--- src/rtl/deser_pkg.sv ---
// Shared constants and state encoding for the serial-link deserializer.
package deser_pkg;
    localparam int WORD_W    = 16;
    localparam int BIT_IDX_W = 4;

    typedef enum logic {
        ST_IDLE = 1'b0,
        ST_RECV = 1'b1
    } state_t;
endpackage

--- src/rtl/sync_fifo.sv ---
// Generic synchronous first-word-fall-through FIFO.
// Latency: a pushed word is visible on dout after the push edge.
// Backpressure: push while full is ignored unless a pop happens on the same edge.
module sync_fifo #(
    parameter int WIDTH = 16,
    parameter int DEPTH = 16
) (
    input  logic             clk,
    input  logic             rst_n,
    input  logic             push,
    input  logic [WIDTH-1:0] push_data,
    input  logic             pop,
    output logic [WIDTH-1:0] dout,
    output logic             empty,
    output logic             full
);
    localparam int AW = $clog2(DEPTH);

    logic [WIDTH-1:0] mem [DEPTH];
    logic [AW-1:0]    wr_ptr;
    logic [AW-1:0]    rd_ptr;
    logic [AW:0]      count;
    logic             wr_en;
    logic             rd_en;

    // A full FIFO still accepts a write when the head leaves on the same edge.
    assign wr_en = push && (!full || pop);
    assign rd_en = pop && !empty;
    assign empty = (count == '0);
    assign full  = (count == (AW+1)'(DEPTH));
    assign dout  = mem[rd_ptr];

    always_ff @(posedge clk) begin
        if (wr_en) begin
            mem[wr_ptr] <= push_data;
        end
    end

    always_ff @(posedge clk) begin
        if (!rst_n) begin
            wr_ptr <= '0;
            rd_ptr <= '0;
            count  <= '0;
        end else begin
            if (wr_en) begin
                wr_ptr <= wr_ptr + 1'b1;
            end
            if (rd_en) begin
                rd_ptr <= rd_ptr + 1'b1;
            end
            count <= count + {{AW{1'b0}}, wr_en} - {{AW{1'b0}}, rd_en};
        end
    end
endmodule

--- src/rtl/deserializer.sv ---
// Serial-to-16-bit deserializer with frame length/runt checks; DESER_MSB_FIRST_EN selects MSB-first packing.
// Latency: word valid on data_o right after the edge that samples its 16th bit.
// Backpressure: valid/ready on the output FIFO; a word arriving at a full FIFO is dropped and overflow_o latches.
module deserializer
    import deser_pkg::*;
#(
    parameter int FIFO_DEPTH = 16,
    parameter int LEN_W      = 8
) (
    input  logic              clk,
    input  logic              rst_n,
    input  logic              bit_in,
    input  logic              bit_valid_in,
    input  logic [LEN_W-1:0]  expected_len_in,
    output logic [WORD_W-1:0] data_o,
    output logic              data_valid_o,
    input  logic              data_ready_in,
    output logic              frame_done_o,
    output logic [LEN_W-1:0]  frame_len_o,
    output logic              len_err_o,
    output logic              runt_err_o,
    output logic              overflow_o
);
    localparam logic [LEN_W-1:0] CNT_MAX = '1;

    state_t                 state;
    logic [WORD_W-1:0]      shift_reg;
    logic [WORD_W-1:0]      shift_nxt;
    logic [BIT_IDX_W-1:0]   bit_idx;
    logic [LEN_W-1:0]       word_cnt;
    logic [LEN_W-1:0]       exp_len;
    logic                   word_push;
    logic                   fifo_pop;
    logic                   fifo_empty;
    logic                   fifo_full;

`ifdef DESER_MSB_FIRST_EN
    assign shift_nxt = {shift_reg[WORD_W-2:0], bit_in};
`else
    assign shift_nxt = {bit_in, shift_reg[WORD_W-1:1]};
`endif

    // The completed word is exactly the shift value that includes the current bit.
    assign word_push    = (state == ST_RECV) && bit_valid_in
                          && (bit_idx == BIT_IDX_W'(WORD_W-1));
    assign fifo_pop     = data_ready_in && !fifo_empty;
    assign data_valid_o = !fifo_empty;

    sync_fifo #(
        .WIDTH (WORD_W),
        .DEPTH (FIFO_DEPTH)
    ) u_fifo (
        .clk       (clk),
        .rst_n     (rst_n),
        .push      (word_push),
        .push_data (shift_nxt),
        .pop       (fifo_pop),
        .dout      (data_o),
        .empty     (fifo_empty),
        .full      (fifo_full)
    );

    always_ff @(posedge clk) begin
        if (!rst_n) begin
            state        <= ST_IDLE;
            shift_reg    <= '0;
            bit_idx      <= '0;
            word_cnt     <= '0;
            exp_len      <= '0;
            frame_done_o <= 1'b0;
            frame_len_o  <= '0;
            len_err_o    <= 1'b0;
            runt_err_o   <= 1'b0;
            overflow_o   <= 1'b0;
        end else begin
            frame_done_o <= 1'b0;
            len_err_o    <= 1'b0;
            runt_err_o   <= 1'b0;
            if (word_push && fifo_full && !fifo_pop) begin
                overflow_o <= 1'b1;
            end
            case (state)
                ST_IDLE: begin
                    if (bit_valid_in) begin
                        state     <= ST_RECV;
                        shift_reg <= shift_nxt;
                        bit_idx   <= BIT_IDX_W'(1);
                        word_cnt  <= '0;
                        exp_len   <= expected_len_in;
                    end
                end
                ST_RECV: begin
                    if (bit_valid_in) begin
                        shift_reg <= shift_nxt;
                        bit_idx   <= bit_idx + 1'b1;
                        if (word_push && (word_cnt != CNT_MAX)) begin
                            word_cnt <= word_cnt + 1'b1;
                        end
                    end else begin
                        // Any partial word is simply abandoned in the shift register.
                        state        <= ST_IDLE;
                        frame_done_o <= 1'b1;
                        frame_len_o  <= word_cnt;
                        len_err_o    <= (word_cnt != exp_len);
                        runt_err_o   <= (bit_idx != '0);
                    end
                end
                default: state <= ST_IDLE;
            endcase
        end
    end
endmodule

--- config.mk ---
export PLATFORM = asap7
export DESIGN_NAME = deserializer
export DESIGN_NICKNAME = d
export VERILOG_FILES = /design/src/rtl/deser_pkg.sv /design/src/rtl/sync_fifo.sv /design/src/rtl/deserializer.sv
export SDC_FILE = /design/constraint.sdc
export NUM_CORES = 1
export LEC_CHECK = 0
export ABC_AREA = 1
export ABC_CLOCK_PERIOD_IN_PS = 280
export BUFFER_PORTS_ARGS = -buffer_cell BUFx2_ASAP7_75t_R
export CAP_MARGIN = 20
export CORE_UTILIZATION = 40
export CORNER = BC
export CTS_BUF_LIST = BUFx8_ASAP7_75t_R BUFx16f_ASAP7_75t_R
export CTS_CLUSTER_SIZE = 25
export DETAILED_ROUTE_END_ITERATION = 12
export MAX_ROUTING_LAYER = M5
export SLEW_MARGIN = 20
export SYNTH_ARGS = -nofsm -noshare
export SYNTH_HDL_FRONTEND = slang
export SYNTH_SLANG_ARGS = --single-unit
--- constraint.sdc ---
# times in ps, capacitances in fF
create_clock -name clk -period 280 [get_ports clk]
set_clock_uncertainty 5 [all_clocks]
set_input_delay 56 -clock clk [delete_from_list [all_inputs] [get_ports clk]]
set_output_delay 56 -clock clk [all_outputs]
set_load 3 [all_outputs]
==> results of run 1 <==
==> per-stage QoR <==
step                cells  hold slack (ps)  setup WS [ps]  util (%)  total power [W]
floorplan            1826            34.01         0.8204         -         0.002699
global placement     1953            35.90          12.10     40.89         0.002842
detailed placement   1953            35.36          10.85     40.89         0.002844
CTS                  2002            4.668         -41.81     42.82         0.004255
global route         2006            4.769         -52.63     42.91         0.004362
finish               2006            7.228         -51.72     42.91         0.004266
==> power by group <==
| group | switching (W) | internal, W |
|---|---|---|
| combinational | 0.000617 | 0.000542 |
| clock | 0.000621 | 0.000689 |
| sequential | 0.0000252 | 0.00177 |
==> area by class of cell <==
| class | instances | area, sq um |
|---|---|---|
| fillers | 2814 | 326.0 |
| multi-input cells | 1092 | 112.4 |
| flip-flops and latches | 321 | 93.63 |
| repair buffers | 134 | 15.10 |
| inverters | 253 | 11.47 |
| clock buffers | 25 | 6.853 |
| well taps | 176 | 5.132 |
| clock inverters | 4 | 0.3062 |
| repair inverters | 1 | 0.05832 |
==> critical path: cells and delay by family (launching register included) <==
kind                   cells  cell delay (ps)
and+or+nand+nor            1               15
DFF                        1               46
AOI/OAI and AO/OA          4               73
buffers and inverters      2               44
==> metal layers <==
metal	track usage, %	up-vias
M7	-	-
M6	-	0
M5	1.413	0
M4	1.814	94
M3	20.21	866
M2	23.72	9096
M1	-	6010
==> cell usage after synthesis, types with 2 or more instances <==
cell,count
BUFx2,110
NAND2x2,17
INVx1,245
AND2x2,10
BUFx3,15
BUFx6f,16
INVx2,4
NAND2x1,60
AND4x1,3
XOR2x2,3
INVx4,2
BUFx12f,8
NOR2x2,3
BUFx4f,7
OA211x2,11
OA21x2,66
NAND3x1,6
NOR2x1,66
AO21x1,407
DFFHQNx1,321
AND3x1,17
XNOR2x2,8
BUFx5,4
AND3x4,2
AO32x1,2
OAI21x1,383
AOI21x1,13
AOI211x1,5
==> logic make-up after synthesis <==
logic type                 after synthesis
AOI/OAI and AO/OA                      889
xor gates and xnor gates                11
adders and majority gates                1
buffers and inverters                  413
DFF                                    321
and+or+nand+nor                        191
==> timing repair <==
| action | 4_1_cts | 5_1_grt |
|---|---|---|
| hold buffers | 8 | 0 |
| endpoints found under the hold margin | 8 | 0 |
| endpoints found under the setup margin | 16 | 16 |
| gates resized for setup | 39 | 5 |
| pin swaps | 12 | 3 |
| setup buffers | 4 | 0 |
| cloned | 8 | 4 |
==> worst paths after layout <==
check,cells past startpoint,end
worst min-delay path,2,u_fifo.mem[0][15]
worst max-delay path,7,data_o[13]
worst min register to register,2,flip-flop
worst max register to register,13,u_fifo.count[4]
==> results_dict.tcl, run 1 <==
set metrics [dict create \
    status "finished with violations" \
    violations "setup timing" \
    area_growth_pct 5.447 \
    dr.pass1.iters 4 \
    die_area_sq_um 681.2 \
    drive_gt1_share_pct 16.61 \
    ant_nets 0 \
    ys_warn_count 1 \
    io_buffer_count 41 \
    min_path_type "in -> reg" \
    rsz0062_at_grt "yes" \
    wl_m3_microns 2758 \
    crit_chain "BUFx10 > AO21x1 > AO21x1 > AO21x1 > AO21x1 > NAND2x1 > BUFx3" \
    hold_viol_final 0 \
    worst-slew-pin-transition_ps 111.9 \
    routedWlPerCell_microns 2.816 \
    initial_core_util_pct 40.69 \
    cts.sinks 321 \
    place_area_sq_um 233.5 \
    synth_top_area_share_pct 40.29 \
    regToRegStartpoint "u_fifo.count[3]" \
    power_per_cell_area_nw_per_um2 17410 \
    fmax_mhz 3015 \
    avgSynthCellArea_sq_um 0.1272 \
    routabilityCongestion 0.6000 \
    clk_latency_ps 68 \
    final_common_cell "AO21x1" \
    vdd_drop_max_mv 6.478 \
    hp-start "bit_in" \
    routed_wl_microns 5648 \
    row_count 88 \
    layout_common_cells "407 x AO21x1, 383 x OAI21x1, 319 x DFFHQNx1" \
    synth_ff_type "DFFHQNx1" \
    cts_max_level 1 \
    die_w_microns 26.10 \
    hpwl_microns 3246 \
    synth_area_leaders "DFFHQNx1 40%, OAI21x1 19%, AO21x1 15%" \
    critPathSlowestCell "DFFHQNx2" \
    worst_slack_ps -51.72 \
    setup_viol 16 \
    largest_reg_flops 256 \
    fin_crit_ps 331.7 \
    critPathCaptureType "output port" \
    relSlewSlack_pct 65.04 \
    cp_common_cell "AO21x1" \
    grt_pass1_wl_microns 8261 \
    drt-initial-drc-count 251 \
    critPathMaxStageDelay_ps 46 \
    die_h_microns 26.10 \
    core_region_area_sq_um 571.0 \
    worstPathMaxFanout 64 \
    grt_pass1_vias 14240 \
    synth_compound_area_share_pct 39.28 \
    numCtsBuffers 18 \
    crit_required_ps 219 \
    cts.clk_slew.worst_paths_ps 16 \
    globalRouteOverflowTotal 0 \
    drv_slew 0 \
    grt_max_degree 65 \
    syn_inst 1826 \
    grt_usage_pct 12.70 \
    setup-tns-final_ps -738.2 \
    rrSetupSlack_ps 14 \
    vias 16070 \
    io_pins 42 \
    worstSetupPathType "reg -> out" \
    cp.arrival_ps 271 \
    clock_path_buffers 3 \
    setup.worst_path.start_class "flip-flop" \
    viasPerCell 8.009 \
    diodes 0 \
    synth_xor_area_share_pct 0.7593 \
    root_buffer "BUFx8" \
    ys_ff_latch 321 \
    ys_seq_area_share_pct 40.29 \
    cts_tree "built" \
    synth-simple-area-share_pct 8.233 \
    cellLeakagePower_nw 166.1 \
    yosys.area.top_type "DFFHQNx1" \
    max_cap_violations 0 \
    m2Wirelength_microns 2245 \
    wl_m4_microns 525 \
    fin_crit_sh_pct 118.5 \
    synth_area_sq_um 232.3 \
    syn-num-nets 1840 \
    ys_types 40 \
    highest_layer "M5" \
    async_reset_ff_share_pct 0 \
    fin_area_sq_um 245.0 \
    remaining_drc_errors 0 \
    nets 1835 \
    synthAdderAreaFrac_pct 0.08786 \
    synth_comb_area_leader "compound AO/OA/AOI/OAI gates" \
]
Note: power is estimated with default switching activity, not from simulation.
==> inputs of run 2 (changes only) <==
--- a/config.mk
+++ b/config.mk
@@ -9,6 +9,7 @@
 export ABC_CLOCK_PERIOD_IN_PS = 280
 export BUFFER_PORTS_ARGS = -buffer_cell BUFx2_ASAP7_75t_R
 export CAP_MARGIN = 20
+export CORE_ASPECT_RATIO = 0.7
 export CORE_UTILIZATION = 40
 export CORNER = BC
 export CTS_BUF_LIST = BUFx8_ASAP7_75t_R BUFx16f_ASAP7_75t_R
==> run 2 against run 1 <==
The flow still finishes with violations (setup timing). Combinational power about the same. Via count rose by 0.25%. Critical path depth is the same. Maximum frequency increased by 1.7%. Worst setup slack improved by 5.7 ps. Clock-buffer cell count decreased by 3. Utilization shrank 0.057 points. Cell count increased by 1.1%. Hold slack got worse by 2.2 ps. Non-clock buffer count grew 10. Sequential cell count did not move.
==> results_dict.tcl, run 2 (synthesis gave the netlist of run 1 again) <==
set metrics [dict create \
    status "finished with violations" \
    violations "setup timing" \
    layout_common_cells "407 x AO21x1, 383 x OAI21x1, 319 x DFFHQNx1" \
    vias 16110 \
    drive_gt1_share_pct 16.87 \
    drt-initial-drc-count 317 \
    critPathMaxStageDelay_ps 52 \
    max_cap_violations 0 \
    worstPathMaxFanout 25 \
    vdd_drop_max_mv 6.325 \
    cts.sinks 321 \
    crit_chain "BUFx4f > AO21x1 > AO21x1 > AO21x1 > AO21x1 > NAND2x1 > BUFx2" \
    finalPower_w 0.004243 \
    fmax_mhz 3067 \
    initial_core_util_pct 40.48 \
    ant_nets 0 \
    numCtsBuffers 18 \
    power_per_cell_area_nw_per_um2 17250 \
    setup_viol 16 \
    crit_buf_inv 2 \
    worstReg2RegEnd "u_fifo.mem[2][9]" \
    grt_pass1_wl_microns 8182 \
    core_region_area_sq_um 574.0 \
    dr.pass1.iters 4 \
    worstSetupPathType "reg -> out" \
    fin_crit_sh_pct 116.4 \
    hold_viol_final 0 \
    die_w_microns 30.81 \
    min_path_type "in -> reg" \
    largest_reg_flops 256 \
    root_buffer "BUFx8" \
    diodes 0 \
    reg2regPathDepth 12 \
    routed_wl_microns 5447 \
    viasPerCell 7.938 \
    grt_pass1_vias 14030 \
    regToRegStartpoint "u_fifo.count[3]" \
    critPathCapture "data_o[9]" \
    area_growth_pct 5.868 \
    rrSetupSlack_ps 15 \
    routabilityCongestion 0.6109 \
    cts_tree "built" \
    critPathSlowestCell "DFFHQNx2" \
    fin_crit_ps 326.0 \
    preCtsSetupSlack_ps 11.91 \
    timing.hold.ws_ps 5.060 \
    clk_latency_ps 68 \
    die_h_microns 22.16 \
    worst-slew-pin-transition_ps 117.4 \
    critPathTopFamily "compound AO/OA/AOI/OAI gates" \
    die_area_sq_um 682.8 \
    fillers 2827 \
    globalRouteOverflowTotal 0 \
    row_count 74 \
    grt_usage_pct 12.41 \
    cts.clk_slew.worst_paths_ps 15 \
    routedWlPerCell_microns 2.685 \
    rsz0062_at_grt "yes" \
    setup.worst_path.start_class "flip-flop" \
    crit_required_ps 219 \
    final_common_cell "AO21x1" \
    utilization_pct 42.85 \
    remaining_drc_errors 0 \
    cts_max_level 1 \
    io_buffer_count 41 \
    nets 1846 \
    cellLeakagePower_nw 166.5 \
    clock_path_buffers 3 \
    io_pins 42 \
    worst_slack_ps -46.05 \
    hpwl_microns 3380 \
    relSlewSlack_pct 63.31 \
    cp.arrival_ps 265 \
    grt_max_degree 45 \
    critPathCaptureType "output port" \
    cp_common_cell "AO21x1" \
    drv_slew 0 \
    cp.depth 7 \
]
==> run 2: where the power goes <==
group	leakage, nW	internal (W)	switching, W
logic	110	0.000567	0.000617
registers	49.6	0.00177	0.0000268
clock network	6.50	0.000642	0.000619
total	166	0.00298	0.00126
==> run 2: how the worst min path moves through the flow <==
stage	slack [ps]	cells past startpoint	from	to
floorplan	34	1	word_cnt[7]	word_cnt[7]
CTS	0.2	2	expected_len_in[6]	exp_len[6]
finish	5	2	expected_len_in[4]	exp_len[4]
global route	0.07	2	expected_len_in[4]	exp_len[4]
global placement	36	1	frame_len_o[0]	frame_len_o[0]
detailed placement	36	1	frame_len_o[0]	frame_len_o[0]
==> run 2: metrics by stage <==
stage | TNS, ps | cell area (sq um) | cells
finish | -652.6 | 246.0 | 2029
global route | -804.3 | 246.0 | 2029
CTS | -670.8 | 245.6 | 2024
detailed placement | 0 | 234.5 | 1973
global placement | 0 | 234.5 | 1973
floorplan | 0 | 232.3 | 1826
==> run 2: timing repair <==
item / 4_1_cts / 5_1_grt
hold buffers: 0 / 5
resized for setup: 51 / 0
setup buffers: 9 / 0
gates cloned: 11 / 0
setup endpoints to repair: 16 / 16
endpoints found under the hold margin: 0 / 5
pin swaps: 11 / 7
==> run 2: per-layer routing <==
metal / wire, microns / vias to the layer above / track usage (%) / share of wire, %
M7: 0 / - / - / 0
M6: 0 / 0 / - / 0
M5: 98 / 0 / 1.178 / 1.8
M4: 455 / 84 / 1.459 / 8.4
M3: 2451 / 844 / 18.21 / 45
M2: 2440 / 9143 / 25.44 / 45
M1: - / 6035 / - / -
==> run 2: final cells by class <==
cell class | count | area [sq um] | area share [%]
flip-flops and latches | 321 | 93.63 | 38.07
repair inverters | 2 | 0.1604 | 0.06520
repair buffers | 144 | 16.10 | 6.544
inverters | 253 | 11.46 | 4.659
clock buffers | 22 | 6.328 | 2.573
clock inverters | 9 | 0.4374 | 0.1778
multi-input cells | 1092 | 112.4 | 45.71
well taps | 186 | 5.424 | 2.205
